## src/rtl/multicycle_ctrl.sv

```systemverilog
// multicycle_ctrl -- multicycle MIPS control FSM.
//
// This block steps the datapath through FETCH, DECODE, EXEC, MEM and WB.
// It decodes opcode/func in DECODE and latches the instruction class at the
// end of that cycle. Every later state drives its controls from the state
// and the latched class only.
//
// The control outputs are combinational from the state and the class
// (Moore). The one exception is DECODE, which decodes the live IR fields.
// While reset is high, every strobe and select is forced to 0, so an
// instruction that is aborted by reset does not write anything.
//
// Ports:
//   clk, reset          system clock, synchronous active-high reset
//   opcode, func        instr[31:26] and instr[5:0] from the IR
//   zero                ALU equality flag (the NPC consumes it, not this FSM)
//   PCWr, IRWr          PC / IR load enables
//   beq, jal, jr        NPC source selects
//   ALUOP, EXTOP, BSel  ALU operation, immediate extension, operand-B select
//   WRSel, WDSel        GRF write-address and write-data selects
//   RFWr, DMWr          GRF and DM write enables
//   state               current FSM state (debug)
//   illegal             one-cycle pulse in DECODE on an unrecognised encoding
//
// Optional feature, macro MULTICYCLE_CTRL_PERF_EN: adds cycle_cnt, which
// counts non-reset cycles, and instr_cnt, which counts retired instructions.
// Both are CNT_W bits wide and wrap.
module multicycle_ctrl #(
  parameter int CNT_W = 32
) (
  input  logic       clk,
  input  logic       reset,
  input  logic [5:0] opcode,
  input  logic [5:0] func,
  input  logic       zero,
  output logic       PCWr,
  output logic       IRWr,
  output logic       beq,
  output logic       jal,
  output logic       jr,
  output logic [2:0] ALUOP,
  output logic       EXTOP,
  output logic [1:0] WRSel,
  output logic       BSel,
  output logic [1:0] WDSel,
  output logic       RFWr,
  output logic       DMWr,
  output logic [2:0] state,
  output logic       illegal
`ifdef MULTICYCLE_CTRL_PERF_EN
  ,
  output logic [CNT_W-1:0] cycle_cnt,
  output logic [CNT_W-1:0] instr_cnt
`endif
);

  typedef enum logic [2:0] {
    FETCH  = 3'd0,
    DECODE = 3'd1,
    EXEC   = 3'd2,
    MEM    = 3'd3,
    WB     = 3'd4
  } state_t;

  typedef enum logic [3:0] {
    CL_NOP, CL_ADDU, CL_SUBU, CL_JR, CL_ORI, CL_LW,
    CL_SW, CL_BEQ, CL_LUI, CL_JAL, CL_ILL
  } class_t;

  state_t state_q;
  class_t cls_q;
  class_t dec_cls;

  // The NPC consumes the branch flag directly, so no state transition depends on it.
  logic unused_zero;
  assign unused_zero = zero;

  assign state = state_q;

  // Instruction decode of the live IR fields. This is only meaningful in DECODE.
  always_comb begin
    // NOTE: a default assignment ahead of the case keeps the logic combinational;
    // a path that leaves dec_cls unassigned would infer a latch.
    dec_cls = CL_ILL;
    case (opcode)
      6'b000000:
        case (func)
          6'b100001: dec_cls = CL_ADDU;
          6'b100011: dec_cls = CL_SUBU;
          6'b001000: dec_cls = CL_JR;
          6'b000000: dec_cls = CL_NOP;
          default:   dec_cls = CL_ILL;
        endcase
      6'b001101: dec_cls = CL_ORI;
      6'b100011: dec_cls = CL_LW;
      6'b101011: dec_cls = CL_SW;
      6'b000100: dec_cls = CL_BEQ;
      6'b001111: dec_cls = CL_LUI;
      6'b000011: dec_cls = CL_JAL;
      default:   dec_cls = CL_ILL;
    endcase
  end

  // State and class registers.
  always_ff @(posedge clk) begin
    // NOTE: sequential state uses non-blocking assignments, so that every
    // register samples its pre-edge values.
    if (reset) begin
      state_q <= FETCH;
      cls_q   <= CL_NOP;
    end else begin
      case (state_q)
        FETCH:  state_q <= DECODE;
        DECODE: begin
          cls_q <= dec_cls;
          case (dec_cls)
            CL_JR, CL_JAL, CL_NOP, CL_ILL: state_q <= FETCH;
            default:                       state_q <= EXEC;
          endcase
        end
        EXEC:
          case (cls_q)
            CL_LW, CL_SW: state_q <= MEM;
            CL_BEQ:       state_q <= FETCH;
            default:      state_q <= WB;
          endcase
        MEM:     state_q <= (cls_q == CL_LW) ? WB : FETCH;
        default: state_q <= FETCH;   // WB, plus the unreachable encodings 5-7
      endcase
    end
  end

  // Moore outputs. The ALU controls stay constant for the class from EXEC through WB.
  always_comb begin
    PCWr = 1'b0; IRWr = 1'b0; beq = 1'b0; jal = 1'b0; jr = 1'b0;
    ALUOP = 3'b000; EXTOP = 1'b0; WRSel = 2'b00; BSel = 1'b0; WDSel = 2'b00;
    RFWr = 1'b0; DMWr = 1'b0; illegal = 1'b0;

    if (state_q == EXEC || state_q == MEM || state_q == WB) begin
      case (cls_q)
        CL_SUBU: ALUOP = 3'b001;
        CL_ORI:  begin ALUOP = 3'b010; BSel = 1'b1; end
        CL_LUI:  begin ALUOP = 3'b011; BSel = 1'b1; end
        CL_LW,
        CL_SW:   begin BSel = 1'b1; EXTOP = 1'b1; end
        CL_BEQ:  begin ALUOP = 3'b001; EXTOP = 1'b1; end
        default: ;
      endcase
    end

    case (state_q)
      FETCH:  IRWr = 1'b1;
      DECODE:
        case (dec_cls)
          CL_JR:  begin jr = 1'b1; PCWr = 1'b1; end
          CL_JAL: begin
            jal = 1'b1; PCWr = 1'b1; RFWr = 1'b1;
            WRSel = 2'b10; WDSel = 2'b10;
          end
          CL_NOP: PCWr = 1'b1;
          CL_ILL: begin PCWr = 1'b1; illegal = 1'b1; end
          default: ;
        endcase
      EXEC:
        if (cls_q == CL_BEQ) begin
          beq  = 1'b1;
          PCWr = 1'b1;
        end
      MEM:
        if (cls_q == CL_SW) begin
          DMWr = 1'b1;
          PCWr = 1'b1;
        end
      WB: begin
        RFWr = 1'b1;
        PCWr = 1'b1;
        case (cls_q)
          CL_ADDU, CL_SUBU: WRSel = 2'b01;
          CL_LW:            WDSel = 2'b01;
          default: ;
        endcase
      end
      default: ;
    endcase

    // Reset aborts the instruction in flight. No write takes place on the reset edge.
    if (reset) begin
      PCWr = 1'b0; IRWr = 1'b0; beq = 1'b0; jal = 1'b0; jr = 1'b0;
      ALUOP = 3'b000; EXTOP = 1'b0; WRSel = 2'b00; BSel = 1'b0; WDSel = 2'b00;
      RFWr = 1'b0; DMWr = 1'b0; illegal = 1'b0;
    end
  end

`ifdef MULTICYCLE_CTRL_PERF_EN
  always_ff @(posedge clk) begin
    if (reset) begin
      cycle_cnt <= '0;
      instr_cnt <= '0;
    end else begin
      cycle_cnt <= cycle_cnt + 1'b1;
      if (PCWr) instr_cnt <= instr_cnt + 1'b1;
    end
  end
`else
  logic [CNT_W-1:0] unused_cnt;
  assign unused_cnt = '0;
`endif

endmodule

```

## config.mk

```make
export PLATFORM = ihp-sg13g2
export DESIGN_NAME = multicycle_ctrl
export DESIGN_NICKNAME = d
export VERILOG_FILES = /design/src/rtl/multicycle_ctrl.sv
export SDC_FILE = /design/constraint.sdc
export NUM_CORES = 1
export LEC_CHECK = 0
export BUFFER_PORTS_ARGS = -buffer_cell sg13g2_buf_2
export CAP_MARGIN = 20
export CORE_AREA = 20 20 83 86
export DETAILED_ROUTE_END_ITERATION = 10
export DIE_AREA = 0 0 103 106
export GPL_TIMING_DRIVEN = 0
export PLACE_DENSITY_LB_ADDON = 0.3
export RECOVER_POWER = 50
export SYNTH_ARGS = -nofsm -noshare
export SYNTH_HDL_FRONTEND = slang
export SYNTH_SLANG_ARGS = --single-unit
```

## constraint.sdc

```tcl
create_clock -name clk -period 2 [get_ports clk]
set_clock_uncertainty 0.05 [all_clocks]
set_input_delay 0.1 -clock clk [delete_from_list [all_inputs] [get_ports clk]]
set_output_delay 0.1 -clock clk [all_outputs]
set_load 0.01 [all_outputs]
```

## ihp-sg13g2_excerpts/config.mk

```make
# From ihp-sg13g2/config.mk (excerpt)
# The design's config.mk overrides what is set with ?=.
export DONT_USE_CELLS += \
sg13g2_lgcp_1 \
sg13g2_sighold \
sg13g2_slgcp_1 \
sg13g2_dfrbp_2
export MIN_ROUTING_LAYER    ?= Metal2
export MAX_ROUTING_LAYER    ?= Metal5
```

## ihp-sg13g2_excerpts/tech.lef

```lef
# From ihp-sg13g2/lef/sg13g2_tech.lef (excerpt)
LAYER Metal1
  TYPE ROUTING ;
  DIRECTION HORIZONTAL ;
  PITCH 0.42 ;
  WIDTH 0.16 ;
END Metal1
LAYER Metal2
  TYPE ROUTING ;
  DIRECTION VERTICAL ;
  PITCH 0.48 ;
  WIDTH 0.20 ;
END Metal2
LAYER Metal3
  TYPE ROUTING ;
  DIRECTION HORIZONTAL ;
  PITCH 0.42 ;
  WIDTH 0.20 ;
END Metal3
LAYER Metal4
  TYPE ROUTING ;
  DIRECTION VERTICAL ;
  PITCH 0.48 ;
  WIDTH 0.20 ;
END Metal4
LAYER Metal5
  TYPE ROUTING ;
  DIRECTION HORIZONTAL ;
  PITCH 0.42 ;
  WIDTH 0.20 ;
END Metal5
# From ihp-sg13g2/lef/sg13g2_stdcell.lef (excerpt)
SITE CoreSite
  CLASS CORE ;
  SIZE 0.48 BY 3.78 ;
END CoreSite
```

## ihp-sg13g2_excerpts/setRC.tcl

```tcl
# From ihp-sg13g2/setRC.tcl (excerpt)
# kohm/um and pF/um, for estimates until the routed wires are extracted.
set_layer_rc -layer Metal2 -resistance 2.53519E-03 -capacitance 1.69121E-04
set_layer_rc -layer Metal3 -resistance 1.54329E-03 -capacitance 1.82832E-04
set_layer_rc -layer Metal4 -resistance 6.31424E-04 -capacitance 1.66454E-04
set_layer_rc -layer Metal5 -resistance 6.84051E-04 -capacitance 8.57431E-05
set_wire_rc -signal -resistance 2.07259E-03 -capacitance 1.73072E-04
set_wire_rc -clock -resistance 2.48603E-03 -capacitance 1.44812E-04
```

## ihp-sg13g2_excerpts/cells.lib

```liberty
/* An excerpt, not the whole library; the values are those that the flow read. Cells: for some kinds
   of gate, the type with the most total area after synthesis of run 1. Some cells of the worst
   setup path after layout of run 1 are included. Some of that path's arcs have their delay table,
   with only the index points near the path's slews and loads. The other tables are samples, cut to
   their first index points. Other cells, attributes and tables are omitted. */
/* ihp-sg13g2/lib/sg13g2_stdcell_typ_1p20V_25C.lib */
library (sg13g2_stdcell_typ_1p20V_25C) {
  delay_model : table_lookup;
  capacitive_load_unit (1,pf);
  leakage_power_unit : "1pW";
  time_unit : "1ns";
  voltage_unit : "1V";
  input_threshold_pct_fall : 50;
  input_threshold_pct_rise : 50;
  nom_temperature : 25;
  nom_voltage : 1.2;
  output_threshold_pct_fall : 50;
  output_threshold_pct_rise : 50;
  slew_lower_threshold_pct_fall : 20;
  slew_lower_threshold_pct_rise : 20;
  slew_upper_threshold_pct_fall : 80;
  slew_upper_threshold_pct_rise : 80;
  operating_conditions (sg13g2_stdcell_typ_1p20V_25C) {
    process : 1;
    temperature : 25;
    voltage : 1.2;
  }
  lu_table_template (TIMING_DELAY_7x7ds1) {
    variable_1 : input_net_transition;
    variable_2 : total_output_net_capacitance;
  }
  power_lut_template (passive_POWER_7x1ds1) {
    variable_1 : input_transition_time;
  }
  cell (sg13g2_buf_1) {
    area : 7.2576;
    pin (X) {
      direction : "output";
      function : "A";
      max_capacitance : 0.3;
      timing () {
        related_pin : "A";
        timing_sense : positive_unate;
        timing_type : combinational;
        cell_rise (TIMING_DELAY_7x7ds1) {
          index_1 ("0.0186, 0.0966");
          index_2 ("0.001, 0.0234, 0.039");
          values ( \
            "0.0497009, 0.115315, 0.158891", \
            "0.0829743, 0.149228, 0.192875" \
          );
        }
      }
    }
    pin (A) {
      direction : "input";
      capacitance : 0.00226339;
    }
  }
  cell (sg13g2_buf_2) {
    area : 9.072;
    pin (X) {
      direction : "output";
      function : "A";
      max_capacitance : 0.6;
      timing () {
        related_pin : "A";
        timing_sense : positive_unate;
        timing_type : combinational;
        cell_rise (TIMING_DELAY_7x7ds1) {
          index_1 ("0.0966, 0.174");
          index_2 ("0.001, 0.0468");
          values ( \
            "0.0935084, 0.164723", \
            "0.117733, 0.190429" \
          );
        }
      }
    }
    pin (A) {
      direction : "input";
      capacitance : 0.00261926;
    }
  }
  cell (sg13g2_dfrbpq_1) {
    area : 48.9888;
    cell_leakage_power : 510.516;
    pin (Q) {
      direction : "output";
      function : "IQ";
      max_capacitance : 0.3;
      timing () {
        related_pin : "CLK";
        timing_sense : non_unate;
        timing_type : rising_edge;
        cell_rise (TIMING_DELAY_7x7ds1) {
          index_1 ("0.0186, 0.0966, 0.174");
          index_2 ("0.001, 0.0234");
          values ( \
            "0.156312, 0.221556", \
            "0.193883, 0.259702", \
            "0.219552, 0.28525" \
          );
        }
      }
    }
    pin (CLK) {
      direction : "input";
      capacitance : 0.00276968;
      internal_power () {
        rise_power (passive_POWER_7x1ds1) {
          index_1 ("0.0186, 0.0966");
          values ( \
            "0.0110468, 0.0106605" \
          );
        }
      }
    }
    pin (D) {
      direction : "input";
      capacitance : 0.00141962;
    }
    pin (RESET_B) {
      direction : "input";
      capacitance : 0.00508666;
    }
    ff (IQ,IQN) {
      clear : "RESET_B'";
      clocked_on : "CLK";
      next_state : "D";
    }
  }
  cell (sg13g2_dlygate4sd2_1) {
    area : 14.5152;
    pin (X) {
      direction : "output";
      function : "A";
      max_capacitance : 0.3;
      timing () {
        related_pin : "A";
        timing_sense : positive_unate;
        timing_type : combinational;
        cell_rise (TIMING_DELAY_7x7ds1) {
          index_1 ("0.0186, 0.0966");
          index_2 ("0.001, 0.0234, 0.039");
          values ( \
            "0.167027, 0.234929, 0.278357", \
            "0.203445, 0.271336, 0.314845" \
          );
        }
      }
    }
    pin (A) {
      direction : "input";
      capacitance : 0.00148265;
    }
  }
  cell (sg13g2_mux2_1) {
    area : 18.144;
    cell_leakage_power : 246.339;
    pin (X) {
      direction : "output";
      function : "(!S*A0)+(S*A1)";
      max_capacitance : 0.3;
    }
    pin (A0) {
      direction : "input";
      capacitance : 0.00278055;
    }
    pin (A1) {
      direction : "input";
      capacitance : 0.00288461;
    }
    pin (S) {
      direction : "input";
      capacitance : 0.00505031;
    }
  }
  cell (sg13g2_nand2_1) {
    area : 7.2576;
    pin (Y) {
      direction : "output";
      function : "!(A*B)";
      max_capacitance : 0.3;
      timing () {
        related_pin : "A";
        timing_sense : negative_unate;
        timing_type : combinational;
        cell_fall (TIMING_DELAY_7x7ds1) {
          index_1 ("0.0966, 0.174, 0.3294");
          index_2 ("0.001, 0.0234, 0.039");
          values ( \
            "0.0529312, 0.165599, 0.230177", \
            "0.0657727, 0.201198, 0.27019", \
            "0.083334, 0.257155, 0.338092" \
          );
        }
      }
    }
    pin (A) {
      direction : "input";
      capacitance : 0.00288593;
    }
    pin (B) {
      direction : "input";
      capacitance : 0.00297812;
    }
  }
  cell (sg13g2_nor2_1) {
    area : 7.2576;
    pin (Y) {
      direction : "output";
      function : "!(A+B)";
      max_capacitance : 0.3;
      timing () {
        related_pin : "B";
        timing_sense : negative_unate;
        timing_type : combinational;
        cell_rise (TIMING_DELAY_7x7ds1) {
          index_1 ("0.174, 0.3294");
          index_2 ("0.001, 0.0234, 0.039");
          values ( \
            "0.0706742, 0.236449, 0.327929", \
            "0.0875366, 0.294866, 0.395804" \
          );
        }
      }
    }
    pin (A) {
      direction : "input";
      capacitance : 0.00304068;
    }
    pin (B) {
      direction : "input";
      capacitance : 0.00291906;
    }
  }
  cell (sg13g2_nor2b_1) {
    area : 9.072;
    cell_leakage_power : 130.258;
    pin (Y) {
      direction : "output";
      function : "!(A+!B_N)";
      max_capacitance : 0.3;
    }
    pin (A) {
      direction : "input";
      capacitance : 0.00292348;
    }
    pin (B_N) {
      direction : "input";
      capacitance : 0.00226593;
    }
  }
  cell (sg13g2_nor4_1) {
    area : 10.8864;
    pin (Y) {
      direction : "output";
      function : "!(A+B+C+D)";
      max_capacitance : 0.3;
      timing () {
        related_pin : "C";
        timing_sense : negative_unate;
        timing_type : combinational;
        cell_rise (TIMING_DELAY_7x7ds1) {
          index_1 ("0.0186, 0.0966");
          index_2 ("0.001, 0.0234, 0.039");
          values ( \
            "0.0976314, 0.364548, 0.54786", \
            "0.121566, 0.390387, 0.574334" \
          );
        }
      }
    }
    pin (A) {
      direction : "input";
      capacitance : 0.00298675;
    }
    pin (B) {
      direction : "input";
      capacitance : 0.003003;
    }
    pin (C) {
      direction : "input";
      capacitance : 0.00297233;
    }
    pin (D) {
      direction : "input";
      capacitance : 0.00283259;
    }
  }
}
```

Yosys cells after proc, flatten, opt, wreduce, memory -nomap -nowiden. Index checks and enable logic that the tools add are counted. Widths: inputs -> output; s select.

Logic and storage cells: 81. Memories kept: 0. Bits in read-only memories: 0. Bits in registers: 7. RAM bits: 0. Output and inout bits: 20. Latch bits: 0.

Add/subtract/negate cells: 0. Equality and inequality tests: 23. Bitwise operators: 0. Magnitude comparators: 0. Multipliers: 0. Muxes and demuxes: 44. Reduce and logical (&&, ||, !) cells: 12. Shifts and indexed selects: 0. Divide/modulo/power cells: 0.

Operators with widths (number): $mux 1 (28); $pmux 4 s7 (1); $eq 6x6->1 const B (4); $eq 6x4->1 const B (3); $eq 4x3->1 const B (4); $pmux 4 s4 (1); $eq 4x4->1 const B (3); $logic_not 6->1 (2); $pmux 3 s4 (1); $mux 2 (5); $eq 4x2->1 const B (2); $pmux 2 s2 (2); $reduce_or 4->1 (2); $eq 3x2->1 const B (2); $eq 6x2->1 const B (1); $eq 6x3->1 const B (1); $mux 3 (2); $pmux 2 s3 (1); $pmux 3 s2 (1); $reduce_or 2->1 (3); $eq 4x1->1 const B (1); $logic_not 4->1 (1); $pmux 1 s4 (1); $eq 3x1->1 const B (1); 5 further kinds (6).

Longest topological paths before layout. Gate-level depths: netlist of run 1.

Depth in word-level cells: 8. Gate-level depth with buffers: 7.

Worst setup path after synthesis of run 1. Ideal clock, no wire load.

Path type: in2out. Start point: in func[1]. End point: out PCWr. Arrival time: 0.945 ns. Path buffers: 0. Setup slack: 0.905 ns. Stages on the path: 6. Cells stage by stage: or3_1 > a21o_1 > a221oi_1 > nor2b_1 > a221oi_1 > o21ai_1.

Longest elaborated chain between the ends: 8.

RTL lines: start, declared (line 34) `input logic [5:0] func,`; $eq 6x4->1 (tied with other cells) (line 87) `case (func)`; $pmux 4 s4 * (line 87); $pmux 4 s7 * (line 85) `case (opcode)`; $eq 4x4->1 (tied with other cells) (line 154) `case (dec_cls)`; $reduce_or 4->1 (no source line) *; $mux 1 * (line 154); $pmux 1 s4 * (line 151) `case (state_q)`; $mux 1 * (line 187) `if (reset) begin`; end, declared (line 36) `output logic PCWr,`.

Mark *: on every way between the ends. The rest lies on a longest branch, timed or not.

Final worst setup path of run 1.
Start point: reg state_q[0] (netlist: state[0]). End point: out jr.

Longest elaborated chain between the ends: 3.

RTL lines: start, declared (line 70) `state_t state_q;`; start signal, assigned (line 127) `MEM: state_q <= (cls_q == CL_LW) ? WB : FETCH;`; $eq 3x1->1 (line 151); $mux 1 (line 151); $mux 1 (line 187); end, declared (line 40) `output logic jr,`.

No other way between the ends.

Use of the excerpt's cells after synthesis of run 1.
Instances and area: dfrbpq_1 (number 7, total area 342.9 µm²); nor2b_1 (number 12, total area 108.9 µm²); nor2_1 (number 13, total area 94.3 µm²); mux2_1 (number 5, total area 90.7 µm²); nor4_1 (number 6, total area 65.3 µm²); nand2_1 (number 7, total area 50.8 µm²); buf_1 (number 4, total area 29.0 µm²); buf_2 (number 1, total area 9.1 µm²); other types (24) (number 67, total area 729.3 µm²); total (number 122, total area 1520.4 µm²).

Cell delays on the worst setup path of the routed design of run 1. With extracted wires. A load is pins plus wire; the timer also models wire resistance, so a delay can differ from the table's value at that load.

Path type: reg2out. Clock arrival at the launching flip-flop: 0.1459 ns.

Arc by arc: dfrbpq_1 (timing arc CLK->Q, edges rise->rise, input wire delay 0.0000 ns, slew at the input 0.0436 ns, fanout 2, load capacitance 0.0063 pF, arc delay 0.1838 ns, arrival at the output 0.3297 ns); dlygate4sd2_1 (timing arc A->X, edges rise->rise, input wire delay 0.0001 ns, slew at the input 0.0362 ns, fanout 2, load capacitance 0.0069 pF, arc delay 0.1931 ns, arrival at the output 0.5228 ns); buf_1 (timing arc A->X, edges rise->rise, input wire delay 0.0000 ns, slew at the input 0.0399 ns, fanout 8, load capacitance 0.0354 pF, arc delay 0.1578 ns, arrival at the output 0.6806 ns); nand2_1 (timing arc A->Y, edges rise->fall, input wire delay 0.0007 ns, slew at the input 0.1498 ns, fanout 7, load capacitance 0.0342 pF, arc delay 0.2368 ns, arrival at the output 0.9181 ns); nor2_1 (timing arc B->Y, edges fall->rise, input wire delay 0.0001 ns, slew at the input 0.2115 ns, fanout 4, load capacitance 0.0145 pF, arc delay 0.1804 ns, arrival at the output 1.0986 ns); nand2_1 (timing arc A->Y, edges rise->fall, input wire delay 0.0002 ns, slew at the input 0.1619 ns, fanout 2, load capacitance 0.0094 pF, arc delay 0.1133 ns, arrival at the output 1.2121 ns); nor4_1 (timing arc C->Y, edges fall->rise, input wire delay 0.0001 ns, slew at the input 0.0864 ns, fanout 1, load capacitance 0.0064 pF, arc delay 0.1825 ns, arrival at the output 1.3947 ns); buf_2 (timing arc A->X, edges rise->rise, input wire delay 0.0001 ns, slew at the input 0.1701 ns, fanout 1, load capacitance 0.0130 pF, arc delay 0.1354 ns, arrival at the output 1.5302 ns).

Arrival time: 1.5304 ns. Data required time: 1.8500 ns. Setup slack: 0.3196 ns.

==> results.json, run 1 <==
{
  "synth_cell_type_count": 32,
  "ant_nets": 0,
  "antenna_found_initial": 0,
  "syn_inst": 122,
  "power_frac_comb_pct": 24.1,
  "yosysWarnings": 1,
  "ys_seq_area_share_pct": 22.6,
  "r2r_slack_ns": 0.63,
  "cts_tree": "built",
  "synth_comb_area_leader": "simple AND/OR/NAND/NOR gates",
  "worstPathMaxFanout": 8,
  "cp-start-kind": "flip-flop",
  "vdd_drop_max_v": 0.000546,
  "cts_setup_buffers": 0,
  "path_common_cell": "nand2_1",
  "fillers": 247,
  "finalMaxSlewViolations": 0,
  "multiInputGateArea_um2": 1020,
  "yosys-top-cells-area": "dfrbpq_1, nor2b_1, nor2_1",
  "reg2regPathDepth": 7,
  "clk_latency_ns": 0.15,
  "synth_ff_type": "dfrbpq_1",
  "taps": 0,
  "grt_max_degree": 9,
  "status": "completed",
  "seqPwrFrac_pct": 57.9,
  "max_stage_delay_ns": 0.24,
  "period_share_pct": 84.0,
  "hp-class": "in -> reg",
  "end_kind": "output pin",
  "ys_seq_elements": 7,
  "drv_fanout": 0,
  "start_util_pct": 40.3,
  "drv_cap": 0,
  "holdBufCountCts": 0,
  "num_rows": 16,
  "worstSetupPathType": "reg -> out",
  "hpwl_um": 2850,
  "drive_gt1_share_pct": 18.8,
  "layout.nets": 181,
  "wl_um": 3390,
  "layout_common_cells": "buf_2, buf_1, nor2_1",
  "ctsResizeCount": 0,
  "gr-total-overflow": 0,
  "muxShareOfSynthArea_pct": 5.97,
  "hold_viol": 0,
  "hold_depth": 3,
  "r2r-end": "state[1]$_SDFF_PP0_",
  "relSlewSlack_pct": 90.0,
  "fp.dieH_um": 106,
  "rsz0062_at_grt": "false",
  "die_area_um2": 10900,
  "p_clk_share_pct": 18.0,
  "clock-sinks": 7,
  "netlist.area_leader.share_pct": 22.6,
  "cts_buffers": 3,
  "tightest_slew_ns": 0.251,
  "final_common_cell": "buf_2",
  "io_buffer_count": 30,
  "switchingPower_mw": 0.0755,
  "grt_pass1_vias": 917,
  "path_cells": "dlygate4sd2_1, buf_1, nand2_1, nor2_1, nand2_1, nor4_1, buf_2",
  "yosys.area_share.simple_pct": 42.1,
  "die_w_um": 103,
  "area_growth_pct": 23.5,
  "cts-root-buf": "buf_2",
  "ios": 35,
  "worstReg2RegStart": "state[0]$_SDFF_PP0_",
  "whs_endpoint": "state[0]$_SDFF_PP0_",
  "slowest_stage": "nand2_1",
  "route.detailed.drc": 0,
  "insertedDiodeCount": 0,
  "dr.pass1.iters": 4,
  "crit_arrival_ns": 1.53,
  "p_int_mw": 0.270,
  "fin_util_pct": 49.8,
  "htree_levels": 1,
  "synth_xor_area_share_pct": 3.82,
  "fmax_mhz": 595,
  "synth_compound_area_share_pct": 15.2,
  "avgSynthCellArea_um2": 12.5,
  "min_period_ns": 1.68,
  "finalSetupViolCount": 0,
  "detail_route.iter0.violations": 73,
  "crit_required_ns": 1.85,
  "clk_pin_slew_ns": 0.04,
  "place.gp.congestion": 0.530,
  "power.density_nw_per_um2": 184,
  "syn-cell-area_um2": 1520,
  "grt_pass1_wl_um": 5470,
  "leakage_nw": 125,
  "vias_per_cell": 5.62,
  "core_area_um2": 3770,
  "clockBufferDepth": 2,
  "hold_start": "reset",
  "register_area_um2": 343,
  "wire_per_inst_um": 20.5,
  "num_vias": 927,
  "switching_share_pct": 21.8,
  "synth_top_cell_by_area": "dfrbpq_1",
  "setup_tns_ns": 0,
  "grt_usage_pct": 4.49
}
==> sequential cells by signal, indices dropped and copies added, names as in the netlist <==
name   cells
cls_q      4
state      3
==> how the worst max path moves through the flow <==
stage,startpoint,to,slack (ns),cells after the start
after detailed placement,state[0]$_SDFF_PP0_,jr,0.59,7
after floorplan,func[1],PCWr,0.91,6
after CTS,state[0]$_SDFF_PP0_,jr,0.40,7
final,state[0]$_SDFF_PP0_,jr,0.32,7
after global routing,state[0]$_SDFF_PP0_,jr,0.12,7
after global placement,func[0],PCWr,0.66,8
==> per-stage QoR <==
step                setup WS (ns)  total power [mW]  cells  hold slack (ns)  area [µm²]
finish                      0.320             0.345    165            0.115        1880
CTS                         0.405             0.349    165            0.110        1890
global placement            0.657             0.283    158            0.245        1840
global route                0.120             0.365    165            0.106        1880
floorplan                   0.905             0.260    128            0.215        1560
detailed placement          0.589             0.287    161            0.253        1860
==> critical path, delay by kind of cell (launching register included) <==
kind,cells,cell delay (ns)
buffers and inverters,3,0.49
flip-flops,1,0.18
AND/OR/NAND/NOR,4,0.71
==> routing by layer <==
metal   GRT usage [%]  wire length [µm]  vias to the layer above
Metal1              -                 -                      501
Metal2           12.6              1770                      386
Metal3           6.25              1420                       40
Metal4          0.138               199                        0
Metal5              0                 0                        -
==> layout make-up <==
cell class                      instances  area share, %
Timing Repair Buffer                   33           15.0
Tie cell                                8           3.09
Inverter                                4           1.16
Sequential cell                         7           18.3
Multi-Input combinational cell        101           54.3
Buffer                                  8           6.47
Clock inverter                          1          0.290
Clock buffer                            3           1.45
==> cell usage after synthesis (all sizes together) (2+ instances only) <==
cell type	instances
nor2b	13
or2	3
o21ai	7
nor3	5
a21o	3
nor2	13
xnor2	3
a21oi	7
and2	7
mux2	5
a22oi	2
nand2b	7
dfrbpq	7
buf	8
or3	2
inv	4
nand3	4
nand2	7
a221oi	3
nor4	6
==> power by group through the flow <==
stage                     sequential (mW)  combinational [mW]  clock (mW)
final                               0.200              0.0833      0.0620
after global routing                0.200              0.0924      0.0727
after CTS                           0.200              0.0844      0.0648
after detailed placement            0.203              0.0840           0
after global placement              0.202              0.0809           0
after floorplan                     0.202              0.0578           0
==> cell families (layout without fill, tap and decap cells) <==
family | Yosys count | after routing
other | 2 | 8
multiplexers | 5 | 5
AND/OR/NAND/NOR | 70 | 70
AO/OA/AOI/OAI | 22 | 22
XOR/XNOR | 4 | 4
flip-flops | 7 | 7
buffers and inverters | 12 | 49
Power figures use the tool's default switching activity.
==> inputs of run 2 (changes only) <==
clock period = 1.6 ns   (was 2 ns; I/O delays follow)
==> run 2 against run 1 <==
  * Sequential power is 25% higher
  * Flip-flop and latch count stayed put
  * Critical path type is now in -> out
  * Clock power is 25% higher
  * Worst setup slack worse by 0.21 ns
  * Non-clock buffer count stayed put
  * Die area stayed put
  * Routed wire length is 0.18% higher
  * Count of clock-buffer cells in the layout stayed put
  * Final cell count stayed put
==> results.json, run 2 (synthesis results as in run 1) <==
{
  "whs_endpoint": "state[0]$_SDFF_PP0_",
  "switching_share_pct": 21.9,
  "worst_hold_slack_ns": 0.102,
  "grt_usage_pct": 4.49,
  "ios": 35,
  "min_period_ns": 1.49,
  "die_area_um2": 10900,
  "antenna_found_initial": 0,
  "worstPathMaxFanout": 8,
  "grt_pass1_vias": 917,
  "fp.dieH_um": 106,
  "clockBufferDepth": 2,
  "layout_common_cells": "buf_2, buf_1, nor2b_1, nor2_1",
  "io_buffer_count": 30,
  "finalSetupViolCount": 0,
  "vias_per_cell": 5.58,
  "placed_area_um2": 1860,
  "leakage_nw": 125,
  "power.density_nw_per_um2": 230,
  "finalMaxSlewViolations": 0,
  "gr-total-overflow": 0,
  "cts_tree": "built",
  "htree_levels": 1,
  "relSlewSlack_pct": 88.2,
  "drv_cap": 0,
  "register_area_um2": 343,
  "path_cells": "buf_16, buf_1, nor3_1, and2_1, a22oi_1, nor2b_1, a221oi_1, o21ai_1, buf_2",
  "setup_tns_ns": 0,
  "core_area_um2": 3770,
  "layout.nets": 181,
  "area_growth_pct": 23.5,
  "r2r_slack_ns": 0.48,
  "insertedDiodeCount": 0,
  "wl_um": 3400,
  "rsz0062_at_grt": "false",
  "final_common_cell": "buf_2",
  "clk_latency_ns": 0.15,
  "slowest_stage": "nor3_1",
  "drive_gt1_share_pct": 20.0,
  "p_int_mw": 0.338,
  "cts-root-buf": "buf_2",
  "place.gp.congestion": 0.530,
  "period_share_pct": 93.3,
  "seqPwrFrac_pct": 57.8,
  "hpwl_um": 2850,
  "hold_viol": 0,
  "taps": 0,
  "crit_arrival_ns": 1.36,
  "drv_fanout": 0,
  "status": "completed",
  "r2r-end": "state[1]$_SDFF_PP0_",
  "switchingPower_mw": 0.0948,
  "grt_pass1_wl_um": 5470,
  "hp-class": "in -> reg",
  "detail_route.iter0.violations": 59,
  "vdd_drop_max_v": 0.000682,
  "end_kind": "output pin",
  "num_vias": 921,
  "cts_buffers": 3,
  "route.detailed.drc": 0,
  "crit_required_ns": 1.47,
  "dr.pass1.iters": 4,
  "die_w_um": 103,
  "stdcell_count": 165,
  "fmax_mhz": 670,
  "worstSetupPathType": "in -> out",
  "clock-sinks": 7,
  "num_rows": 16,
  "tightest_slew_ns": 0.295,
  "start_util_pct": 40.3,
  "max_stage_delay_ns": 0.29,
  "wire_per_inst_um": 20.6,
  "grt_max_degree": 9,
  "top_register": "cls_q",
  "worstReg2RegStart": "state[0]$_SDFF_PP0_",
  "dp_cells": 161,
  "multiInputGateArea_um2": 1020,
  "clk_pin_slew_ns": 0.04,
  "hold_start": "reset",
  "cp-start-kind": "primary input",
  "hold_depth": 3,
  "reg2regPathDepth": 7,
  "ant_nets": 0,
  "power_frac_comb_pct": 24.3,
  "fin_area_um2": 1880,
  "fillers": 247,
  "p_clk_share_pct": 17.9,
  "power_mw": 0.433,
  "holdBufCountCts": 0,
  "largest_reg_flops": 4
}
==> run 2: per-layer routing <==
layer | routed length (µm) | track usage (%)
Metal5 | 0 | 0
Metal3 | 1430 | 6.25
Metal4 | 176 | 0.138
Metal2 | 1790 | 12.6
==> run 2: how the worst max path moves through the flow <==
stage                                    from             endpoint  slack, ns  depth (start not counted)
after global placement                func[0]                 PCWr       0.30                          8
after CTS                 state[0]$_SDFF_PP0_                   jr       0.02                          7
after global routing                opcode[0]                 PCWr       0.01                          9
after floorplan                       func[1]  state[1]$_SDFF_PP0_       0.53                          6
final                               opcode[0]                 PCWr       0.11                          9
after detailed placement  state[0]$_SDFF_PP0_                   jr       0.21                          7
==> run 2: area by class of cell <==
type,count,share of cell area [%]
clock inverter,1,0.290
multi-input combinational,101,54.3
clock buffer,3,1.45
sequential,7,18.3
buffer,8,6.47
inverter,4,1.16
timing repair buffer,33,15.0
tie,8,3.09
==> run 2: power by group through the flow <==
stage                     clock (mW)  combinational [mW]  sequential [mW]
after floorplan                    0              0.0723            0.253
after global placement             0               0.101            0.253
after detailed placement           0               0.105            0.253
after CTS                     0.0810               0.106            0.250
after global routing          0.0909               0.116            0.251
final                         0.0774               0.105            0.250
==> run 2: metrics by stage <==
| stage | setup slack, ns | utilization [%] |
|---|---|---|
| finish | 0.108 | 49.8 |
| global route | 0.0148 | 49.8 |
| CTS | 0.0246 | 50.1 |
| detailed placement | 0.209 | 49.2 |
| global placement | 0.297 | 48.7 |
| floorplan | 0.527 | - |
==> run 2: critical path: cells and delay by family <==
kind,cells,cell delay [ns]
buffers and inverters,3,0.28
and+or+nand+nor,3,0.57
AOI/OAI and AO/OA,3,0.43
==> run 2: what timing repair did <==
item	CTS	global route
resized for setup	0	2
setup buffers	0	0
setup endpoints to repair	0	3
==> inputs of run 3 (changes only) <==
MAX_ROUTING_LAYER = Metal4   (was default)
==> run 3 against run 2 <==
  * Count of clock-buffer cells in the layout did not move
  * Register-to-register slack barely moved
  * Fmax barely moved
  * Worst hold slack improved by 0.0015 ns
  * Power barely moved
  * First-iteration DRC count rose by 27%
  * Combinational power barely moved
  * Sequential power barely moved
  * Global-route usage rose by 1.8 points
  * Critical endpoint unchanged
  * Largest cell class unchanged
==> results.json, run 3 (synthesis results as in run 1) <==
{
  "num_vias": 929,
  "wl_um": 3390,
  "clk_pin_slew_ns": 0.04,
  "wire_per_inst_um": 20.6,
  "worstReg2RegStart": "state[0]$_SDFF_PP0_",
  "cts_tree": "built",
  "grt_pass1_wl_um": 5470,
  "holdBufCountCts": 0,
  "period_share_pct": 93.3,
  "r2r-end": "state[1]$_SDFF_PP0_",
  "hold_viol": 0,
  "relSlewSlack_pct": 88.2,
  "detail_route.iter0.violations": 75,
  "whs_endpoint": "state[0]$_SDFF_PP0_",
  "finalMaxSlewViolations": 0,
  "grt_pass1_vias": 917,
  "reg2regPathDepth": 7,
  "dr.pass1.iters": 4,
  "power.density_nw_per_um2": 230,
  "dpl_worst_slack_ns": 0.209,
  "io_buffer_count": 30,
  "stdcell_count": 165,
  "hpwl_um": 2850,
  "vias_per_cell": 5.63,
  "taps": 0,
  "antenna_found_initial": 0,
  "switchingPower_mw": 0.0946,
  "drv_cap": 0,
  "hp-class": "in -> reg",
  "core_area_um2": 3770,
  "clockBufferDepth": 2,
  "hold_depth": 3,
  "metal3_length_um": 1420,
  "power_mw": 0.433,
  "worstSetupPathType": "in -> out",
  "area_growth_pct": 23.5,
  "insertedDiodeCount": 0,
  "setup_tns_ns": 0,
  "dp_cells": 161,
  "grt_max_degree": 9,
  "layout.nets": 181,
  "crit_required_ns": 1.47,
  "r2r_slack_ns": 0.48,
  "top_layer": "Metal4",
  "fillers": 247,
  "route.detailed.drc": 0,
  "cts-root-buf": "buf_2",
  "largest_reg_flops": 4,
  "ios": 35,
  "clk_latency_ns": 0.15,
  "die_w_um": 103,
  "finalSetupViolCount": 0,
  "end_kind": "output pin",
  "fin_ws_ns": 0.107,
  "clock-sinks": 7,
  "vdd_drop_max_v": 0.000681,
  "fmax_mhz": 670,
  "gr-total-overflow": 0,
  "p_int_mw": 0.338,
  "tightest_slew_ns": 0.296,
  "switching_share_pct": 21.9,
  "cts_buffers": 3,
  "worstPathMaxFanout": 8,
  "grt_usage_pct": 6.31,
  "status": "completed",
  "p_clk_share_pct": 17.9,
  "drv_fanout": 0,
  "hold_start": "reset",
  "crit_arrival_ns": 1.36,
  "drive_gt1_share_pct": 20.0,
  "ant_nets": 0,
  "leakage_nw": 125,
  "num_rows": 16,
  "wl_metal2_um": 1760,
  "place.gp.congestion": 0.657,
  "cp-start-kind": "primary input",
  "seqPwrFrac_pct": 57.8,
  "final_common_cell": "buf_2",
  "dr_wl_metal4_um": 206,
  "power_frac_comb_pct": 24.3,
  "die_area_um2": 10900,
  "fp.dieH_um": 106,
  "min_period_ns": 1.49,
  "top_register": "cls_q",
  "rsz0062_at_grt": "false",
  "layout_common_cells": "buf_2, buf_1, nor2b_1, nor2_1",
  "htree_levels": 1,
  "start_util_pct": 40.3
}
run 3: worst max path at each step:
stage                              from             endpoint  slack (ns)
floorplan                       func[1]  state[1]$_SDFF_PP0_        0.53
global placement                func[0]                 PCWr        0.30
detailed placement  state[0]$_SDFF_PP0_                   jr        0.21
CTS                 state[0]$_SDFF_PP0_                   jr        0.02
global route                  opcode[0]                 PCWr        0.01
finish                        opcode[0]                 PCWr        0.11
run 3: final cells by class:
type / count / area, µm² / area share [%]
tie cells: 8 / 58.1 / 3.09
flip-flops and latches: 7 / 343 / 18.3
clock inverters: 1 / 5.44 / 0.290
multi-input cells: 101 / 1020 / 54.3
repair buffers: 33 / 281 / 15.0
inverters: 4 / 21.8 / 1.16
plain buffers: 8 / 122 / 6.47
clock buffers: 3 / 27.2 / 1.45
run 3: what timing repair did:
item / in CTS / in global routing
endpoints found under the setup margin: 0 / 3
hold endpoints to repair: 0 / 0
resized for setup: 0 / 2
setup buffers: 0 / 0
run 3: routing by layer:
layer   up-vias  GRT usage [%]
Metal4        0          0.138
Metal5        -              -
Metal2      383           12.6
Metal1      501              -
Metal3       45           6.25
run 3: stage by stage:
stage	util, %	instance area, µm²	hold slack, ns
final	49.8	1880	0.104
after global routing	49.8	1880	0.0927
after CTS	50.1	1890	0.0896
after detailed placement	49.2	1860	0.250
after global placement	48.7	1840	0.245
after floorplan	-	1560	0.195
run 3: power groups by stage:
stage	clock network [mW]	logic [mW]	registers, mW
global route	0.0909	0.116	0.251
finish	0.0773	0.105	0.250
floorplan	0	0.0723	0.253
detailed placement	0	0.105	0.253
CTS	0.0810	0.106	0.250
global placement	0	0.101	0.253
run 3: critical path, stage by stage:
cell and delay (ns):
buf_16 0.06, buf_1 0.13, nor3_1 0.29, and2_1 0.17, a22oi_1 0.14, nor2b_1 0.11, a221oi_1 0.20, o21ai_1 0.09
buf_2 0.09
